`src/rtl/mode_counter_if.sv`:
```
// Control/status bundle for mode_counter: the driver owns the controls,
// the counter owns the count and flags.
interface mode_counter_if #(
  parameter int unsigned WIDTH = 4
) ();
  logic             en;
  logic             load;
  logic [WIDTH-1:0] load_val;
  logic [WIDTH-1:0] limit;
  logic [1:0]       mode;
  logic [WIDTH-1:0] count;
  logic             wrap;
  logic             at_max;
  logic             at_zero;

  modport master (
    output en, load, load_val, limit, mode,
    input  count, wrap, at_max, at_zero
  );

  modport slave (
    input  en, load, load_val, limit, mode,
    output count, wrap, at_max, at_zero
  );
endinterface

```
`src/rtl/mode_counter.sv`:
```
// Prescaled 0..limit counter with up-wrap, down-wrap, up-saturate and ping-pong modes,
// a registered wrap pulse and combinational at_max/at_zero flags.
module mode_counter #(
  parameter int unsigned WIDTH    = 4,
  parameter int unsigned PRESCALE = 1
) (
  input logic           clk,
  input logic           reset,
  mode_counter_if.slave bus
);

  localparam int unsigned PsW = (PRESCALE > 1) ? $clog2(PRESCALE) : 1;
  localparam logic [PsW-1:0]   PsMax = PsW'(PRESCALE - 1);
  localparam logic [WIDTH-1:0] One   = WIDTH'(1);

  typedef enum logic {DirDown = 1'b0, DirUp = 1'b1} dir_e;

  logic [WIDTH-1:0] count_q, count_d;
  logic [PsW-1:0]   ps_q, ps_d;
  dir_e             dir_q, dir_d;
  logic             wrap_q, wrap_d;

  always_comb begin
    count_d = count_q;
    ps_d    = ps_q;
    dir_d   = dir_q;
    wrap_d  = 1'b0;
    if (bus.load) begin
      count_d = (bus.load_val > bus.limit) ? bus.limit : bus.load_val;
      ps_d    = '0;
    end else if (bus.en) begin
      if (ps_q != PsMax) begin
        ps_d = ps_q + PsW'(1);
      end else begin
        ps_d = '0;
        case (bus.mode)
          2'b00: begin
            if (count_q < bus.limit) begin
              count_d = count_q + One;
            end else begin
              count_d = '0;
              wrap_d  = 1'b1;
            end
          end
          2'b01: begin
            if (count_q != '0) begin
              count_d = count_q - One;
            end else begin
              count_d = bus.limit;
              wrap_d  = 1'b1;
            end
          end
          2'b10: begin
            count_d = (count_q < bus.limit) ? count_q + One : bus.limit;
          end
          2'b11: begin
            // A zero-length range has nowhere to bounce: pin to 0 and keep direction.
            if (bus.limit == '0) begin
              count_d = '0;
            end else if (dir_q == DirUp) begin
              if (count_q < bus.limit) begin
                count_d = count_q + One;
              end else begin
                count_d = bus.limit - One;
                dir_d   = DirDown;
                wrap_d  = 1'b1;
              end
            end else if (count_q != '0) begin
              count_d = count_q - One;
            end else begin
              count_d = One;
              dir_d   = DirUp;
              wrap_d  = 1'b1;
            end
          end
        endcase
      end
    end
  end

  always_ff @(posedge clk or posedge reset) begin
    if (reset) begin
      count_q <= '0;
      ps_q    <= '0;
      dir_q   <= DirUp;
      wrap_q  <= 1'b0;
    end else begin
      count_q <= count_d;
      ps_q    <= ps_d;
      dir_q   <= dir_d;
      wrap_q  <= wrap_d;
    end
  end

  assign bus.count   = count_q;
  assign bus.wrap    = wrap_q;
  assign bus.at_max  = (count_q == bus.limit);
  assign bus.at_zero = (count_q == '0);

endmodule

```
`src/flat_wrapper.sv`:
```
// flat-port wrapper written by rule: the top's interface ports become plain ports
module mode_counter_flat 
#(
  parameter int unsigned WIDTH    = 4,
  parameter int unsigned PRESCALE = 1
)
  (clk, reset, bus_en, bus_load, bus_load_val, bus_limit, bus_mode, bus_count, bus_wrap, bus_at_max, bus_at_zero);
  mode_counter_if #(.WIDTH(WIDTH)) bus_i ();
  input logic clk;
  input logic reset;
  input wire logic [$bits(bus_i.en)-1:0] bus_en;
  input wire logic [$bits(bus_i.load)-1:0] bus_load;
  input wire logic [$bits(bus_i.load_val)-1:0] bus_load_val;
  input wire logic [$bits(bus_i.limit)-1:0] bus_limit;
  input wire logic [$bits(bus_i.mode)-1:0] bus_mode;
  output wire logic [$bits(bus_i.count)-1:0] bus_count;
  output wire logic [$bits(bus_i.wrap)-1:0] bus_wrap;
  output wire logic [$bits(bus_i.at_max)-1:0] bus_at_max;
  output wire logic [$bits(bus_i.at_zero)-1:0] bus_at_zero;
  assign bus_i.en = bus_en;
  assign bus_i.load = bus_load;
  assign bus_i.load_val = bus_load_val;
  assign bus_i.limit = bus_limit;
  assign bus_i.mode = bus_mode;
  assign bus_count = bus_i.count;
  assign bus_wrap = bus_i.wrap;
  assign bus_at_max = bus_i.at_max;
  assign bus_at_zero = bus_i.at_zero;
  mode_counter #(.WIDTH(WIDTH), .PRESCALE(PRESCALE)) u_core (.clk(clk), .reset(reset), .bus(bus_i));
endmodule
```
`config.mk`:
```
export PLATFORM = ihp-sg13g2
export DESIGN_NAME = mode_counter_flat
export DESIGN_NICKNAME = d
export VERILOG_FILES = /design/src/rtl/mode_counter_if.sv /design/src/rtl/mode_counter.sv /design/src/flat_wrapper.sv
export SDC_FILE = /design/constraint.sdc
export NUM_CORES = 1
export LEC_CHECK = 0
export ABC_CLOCK_PERIOD_IN_PS = 2700
export BUFFER_PORTS_ARGS = -buffer_cell sg13g2_buf_4
export CAP_MARGIN = 25
export CORE_AREA = 35 35 98 101
export CTS_CLUSTER_SIZE = 6
export DETAILED_ROUTE_END_ITERATION = 10
export DIE_AREA = 0 0 133 136
export GPL_TIMING_DRIVEN = 0
export HOLD_SLACK_MARGIN = 0.03
export SETUP_SLACK_MARGIN = 0.05
export SYNTH_ARGS = -nofsm -noshare
export SYNTH_HDL_FRONTEND = slang
export SYNTH_SLANG_ARGS = --single-unit
```
`constraint.sdc`:
```
create_clock -name clk -period 2.7 [get_ports clk]
set_input_delay 0.135 -clock clk [delete_from_list [all_inputs] [get_ports clk]]
set_output_delay 0.135 -clock clk [all_outputs]
set_load 0.01 [all_outputs]
```
==> reports/qor.txt, run 1 <==
via count - 1077
TritonCTS Buffers - 3
Startpoint Class - flop
NetSw - 133.5 µW
final setup TNS - 0 ns
fin crit period - 1.714 ns
Commonest cells post-synth - 19 x nand2_1, 17 x o21ai_1, 12 x nand2b_1
share of cells above drive strength 1 - 0.1726
Syn Area/Cell - 12.00 µm²
switching share of power - 0.3313
Critical Path End Type - flop
worst path bufs/invs - 4
top post-synthesis cells by area - dfrbpq_1 18%, o21ai_1 9.3%, nand2_1 8.3%
utilization after layout - 0.5248
most frequent cell after synthesis - nand2_1
r2r worst-path depth - 10
Antenna diodes - 0
Worst-path clk slew - 0.04 ns
initial antenna violation count - 0
WL final - 4124 µm
Clk network pwr share - 0.100
DRT Pass-1 Iters - 4
Die ar. - 18090 µm²
WL/cell - 24.55 µm
Max Cap Viol - 0
slowest cell on the critical path - dfrbpq_1
DRT antenna net count - 0
Final Setup Violations - 0
first-pass GRT wire length - 6321 µm
Layout Nets - 184
top-area cell type share of the netlist area - 0.1774
Setup CP Type - flop to flop
final hold slack - 0.2019 ns
reg2reg setup slack - 0.99 ns
Leakage - 0.1254 µW
CP max FO - 8
IO buf count - 16
Yosys reg bits - 6
CTS tree - built
power share of the combinational group - 0.529
clock latency at the later pin of the worst-skew pair - 0.14 ns
Max Fclk - 583.3 MHz
Die Span X - 133 µm
Total GRT Usage - 0.03050
hold violation count in the final report - 0
Residual DRC - 0
Worst Setup EP - u_core.bus.count[2]
setup bufs post-CTS - 0
Netlist cell types - 32
vias in the first global route - 1054
TAP cells - 0
WP data required - 2.73 ns
Initial Util - 0.4356
RR Endpoint - u_core.bus.count[2]
routability cong. - 0.4875
r2r startpoint - u_core.bus.count[0]
clk_skew - 0.004433 ns
H-tree depth - 1
stages on the worst setup path - 10
Clock Tree Buf Depth - 2
largest net degree at the start of global routing - 9
actual slew at the worst max-slew pin - 0.2198 ns
Via density - 6.411
HPWL Detailed - 3513 µm
worst hold start - bus_load
internal power - 269.3 µW
CP Cell Sequence - buf_16 > buf_1 > nand2b_1 > a221oi_1 > o21ai_1 > buf_4 > buf_1 > nand3_1 > nand4_1 > and4_1
status - completed
total power draw - 402.9 µW
Rows - 16
final slew viol count - 0
Post-CTS Resized - 0
period utilization - 0.6350
arrival time of the worst setup path - 1.74 ns
I/O pins - 21
synthesized net count - 152
Hold Path Class - input pin to flop
pwr/cell area - 201.9 nW/µm²
Clock Tree Root - buf_2
max-fanout violation count - 0
Core Footprint - 3803 µm²
RSZ-0062 raised after global routing - false
Worst path top cell family by delay - buffers and inverters
Mapped Area - 1657 µm²
sequential area share after synthesis - 0.1774
DP Worst Slack - 1.017 ns
CTS hold repair buffers - 0
layout overhead on the synthesized area - 20.48%
Peak VDD IR - 978.0 µV
slowest stage delay, CP - 0.23 ns
Reg power frac - 0.370
Mapped Cells - 138
Iteration-0 DRC Markers - 92
final worst slack - 0.9855 ns
clock sinks - 6
Slew Limit Headroom - 0.9124
Yosys top cell by area - dfrbpq_1
Most used DFF post-synth - dfrbpq_1
total grt overflow - 0
Worst Setup SP - u_core.bus.count[0]
Crit path top cell by count - buf_1
synth warn - 1
die height - 136 µm
worst min path at each step:
stage | endpoint | slack [ns] | depth (start not counted)
after global placement | u_core.bus.count[0] | 0.36 | 3
after global routing | u_core.bus.count[0] | 0.21 | 3
after CTS | u_core.bus.count[0] | 0.20 | 3
after detailed placement | u_core.dir_q | 0.33 | 2
final | u_core.bus.count[0] | 0.20 | 3
after floorplan | u_core.bus.count[0] | 0.23 | 2
final cells by class:
cell class	count	area [µm²]
Fill cell	229	1807
Multi-Input combinational cell	113	1114
Timing Repair Buffer	27	312.1
Sequential cell	6	293.9
Buffer	11	203.2
Inverter	8	45.36
Clock buffer	3	27.22
power groups by stage:
stage	clock network [µW]	logic, µW	registers [µW]
final	40.4	213	149
after detailed placement	0	212	150
after CTS	41.8	214	149
after global routing	44.5	234	150
after global placement	0	198	150
after floorplan	0	143	152
flip-flops by register name, summed over array words and instances (netlist names):
| signal | count |
|---|---|
| u_core.bus.count | 4 |
| u_core.dir_q | 1 |
| u_core.bus.wrap | 1 |
per-stage QoR:
stage               std cells  area (µm²)
global placement          154        1889
global route              168        1996
floorplan                 138        1657
CTS                       168        1996
finish                    168        1996
detailed placement        165        1969
worst register-to-register path: stages, from the launching register on:
cell	delay [ns]
dfrbpq_1	0.23
buf_16	0.10
buf_1	0.16
nand2b_1	0.12
a221oi_1	0.11
o21ai_1	0.17
buf_4	0.14
buf_1	0.17
nand3_1	0.16
nand4_1	0.08
and4_1	0.16
routing by layer:
| layer | global-route usage | routed length, µm |
|---|---|---|
| Metal2 | 0.07099 | 1898 |
| Metal5 | 0 | 16 |
| Metal4 | 0 | 215 |
| Metal3 | 0.05296 | 1994 |
cell families after synthesis:
group,after synthesis,synth area share
simple gates,78,0.4381
compound gates,28,0.1675
buf+inv,19,0.1501
flops,6,0.1774
xor+xnor,5,0.04381
mux,2,0.02300
cell usage in the layout (no fill, tap or decap), drive strengths merged:
| cell type | Yosys | layout |
|---|---|---|
| a21o | 2 | 2 |
| a21oi | 4 | 4 |
| a221oi | 2 | 2 |
| a22oi | 3 | 3 |
| and2 | 1 | 1 |
| and3 | 1 | 1 |
| and4 | 2 | 2 |
| buf | 11 | 41 |
| dfrbpq | 6 | 6 |
| inv | 8 | 8 |
| mux2 | 2 | 2 |
| nand2 | 19 | 19 |
| nand2b | 12 | 12 |
| nand3 | 11 | 11 |
| nand3b | 2 | 2 |
| nand4 | 4 | 4 |
| nor2 | 3 | 3 |
| nor2b | 7 | 7 |
| nor3 | 6 | 6 |
| nor4 | 4 | 4 |
| o21ai | 17 | 17 |
| or2 | 1 | 1 |
| or3 | 3 | 3 |
| or4 | 2 | 2 |
| xnor2 | 3 | 3 |
| xor2 | 2 | 2 |
(Power assumes the default switching activity.)
==> run 2, diff against run 1 <==
- ABC_CLOCK_PERIOD_IN_PS: 2700 -> 1480
- PLACE_DENSITY: unset -> 0.65
- clock period: 2.7 -> 1.48 ns (I/O delays scaled with it)
==> reports/qor.txt, run 2 (same netlist as run 1, synthesis figures left out) <==
Iteration-0 DRC Markers - 83 (-9.8%)
Clock Tree Root - buf_2
hold violation count in the final report - 0 (unchanged)
Total GRT Usage - 0.03138 (+0.0008855)
CTS tree - built
Die ar. - 18090 µm² (unchanged)
initial antenna violation count - 0 (unchanged)
via count - 1158 (+7.5%)
most frequent cells in the layout - 22 x buf_1, 20 x buf_4, 19 x nand2_1
pwr/cell area - 374.9 nW/µm² (+86%)
Via density - 6.469 (+0.91%)
slowest stage delay, CP - 0.19 ns (-0.04 ns)
Die Span X - 133 µm (unchanged)
dpl cells - 165 (unchanged)
slowest cell on the critical path - dfrbpq_2
Residual DRC - 0 (unchanged)
WP data required - 1.49 ns (-1.24 ns)
DRT antenna net count - 0 (unchanged)
Initial Util - 0.4356 (unchanged)
H-tree depth - 1 (unchanged)
Clock Tree Buf Depth - 2 (unchanged)
Antenna diodes - 0 (unchanged)
finished layout cell area - 2148 µm² (+7.6%)
share of cells above drive strength 1 - 0.2179 (+0.04526)
layout overhead on the synthesized area - 29.68%
Setup CP Type - flop to flop
register area - 297.6 µm² (+1.2%)
Peak VDD IR - 1094 µV (+12%)
WL/cell - 25.01 µm (+1.9%)
first-pass GRT wire length - 6480 µm (+2.5%)
most common cell after layout, fill and taps aside - buf_1
IO buf count - 16 (unchanged)
Final Setup Violations - 0 (unchanged)
RSZ-0062 raised after global routing - true
routability cong. - 0.4875 (unchanged)
status - completed
period utilization - 0.9336 (+0.2986)
flip-flop count of the largest register after layout - 4 (unchanged)
fin cells - 179 (+6.5%)
actual slew at the worst max-slew pin - 0.1885 ns (-0.03125 ns)
Rows - 16 (unchanged)
HPWL Detailed - 3513 µm (unchanged)
final hold slack - 0.1426 ns (-0.05928 ns)
total grt overflow - 0 (unchanged)
arrival time of the worst setup path - 1.40 ns (-0.34 ns)
Hold Path Class - input pin to flop
I/O pins - 21 (unchanged)
Hold Crit Depth - 3 (unchanged)
CP Cell Sequence - buf_8 > buf_16 > nand2b_1 > a221oi_1 > o21ai_1 > buf_4 > buf_8 > a221oi_1 > nor4_2 > o21ai_1
TritonCTS Buffers - 3 (unchanged)
TAP cells - 0 (unchanged)
Layout Nets - 195 (+6.0%)
clk_skew - 0.005818 ns (+0.001385 ns)
fin crit period - 1.382 ns (-0.3327 ns)
clock latency at the later pin of the worst-skew pair - 0.15 ns (about the same)
largest net degree at the start of global routing - 9 (unchanged)
fillcell total - 223 (-2.6%)
Slew Limit Headroom - 0.9248 (+0.01246)
Max Fclk - 723.7 MHz (+24%)
Critical Path End Type - flop
die height - 136 µm (unchanged)
Worst-path clk slew - 0.04 ns (about the same)
final slew viol count - 0 (unchanged)
max-fanout violation count - 0 (unchanged)
r2r worst-path depth - 10 (unchanged)
clock sinks - 6 (unchanged)
Max Cap Viol - 0 (unchanged)
final setup TNS - 0 ns (unchanged)
multi-input logic area - 1149 µm² (+3.1%)
Placed Area - 1969 µm² (unchanged)
Startpoint Class - flop
CP max FO - 7 (-1)
DRT Pass-1 Iters - 4 (unchanged)
WL final - 4477 µm (+8.6%)
Core Footprint - 3803 µm² (unchanged)
vias in the first global route - 1060 (+0.57%)
Leakage - 0.1181 µW (-5.8%)
run 2: path summary, 6_finish.rpt:
kind / startpoint / end / slack [ns]
min in group asynchronous: reset / u_core.bus.count[0] / 0.25
setup / recovery: u_core.bus.count[1] / u_core.bus.count[0] / 0.1
max in group asynchronous: reset / u_core.bus.wrap / 1.21
hold / removal: bus_load / u_core.bus.count[0] / 0.14
hold reg to reg: u_core.dir_q / u_core.dir_q / 0.33
setup reg to reg: u_core.bus.count[1] / u_core.bus.count[0] / 0.1
run 2: layer usage:
layer | vias to the layer above | track usage | routed length, µm
Metal5 | - | 0 | 0
Metal4 | 0 | 0 | 253
Metal3 | 72 | 0.05277 | 2044
Metal2 | 518 | 0.07530 | 2179
Metal1 | 568 | - | -
run 2: per-stage QoR:
stage | power [µW] | util | worst slack [ns]
6_report | 805.4 | 0.5649 | 0.09821
5_1_grt | 851.5 | 0.5649 | 0.001651
4_1_cts | 759.2 | 0.5382 | 0.05438
3_5_place_dp | 662.2 | 0.5177 | -0.2027
3_3_place_gp | 635.7 | 0.4967 | 0.1683
2_1_floorplan | 537.3 | - | 0.2261
run 2: what timing repair did:
action	in CTS	in global routing
setup endpoints to repair	5	5
resized for setup	9	9
pin swaps	4	9
setup buffers	3	9
hold buffers	0	0
run 2: worst max-delay path, delay by kind of cell (launching register included):
kind	cells	cell delay (ns)
AND/OR/NAND/NOR	2	0.17
flip-flops	1	0.19
AO/OA/AOI/OAI	4	0.57
buffers and inverters	4	0.33
run 2: area by class of cell:
cell class,instances,share of cell area
Sequential cell,6,0.1385
Multi-Input combinational cell,113,0.5346
Timing Repair Buffer,39,0.2196
Buffer,10,0.07348
Clock buffer,3,0.01267
Inverter,8,0.02111
run 2: where the power goes:
group | internal, µW | total (µW) | switching [µW]
Sequential | 263 | 275 | 11.9
Clock | 39.7 | 74.6 | 34.7
Combinational | 235 | 456 | 221
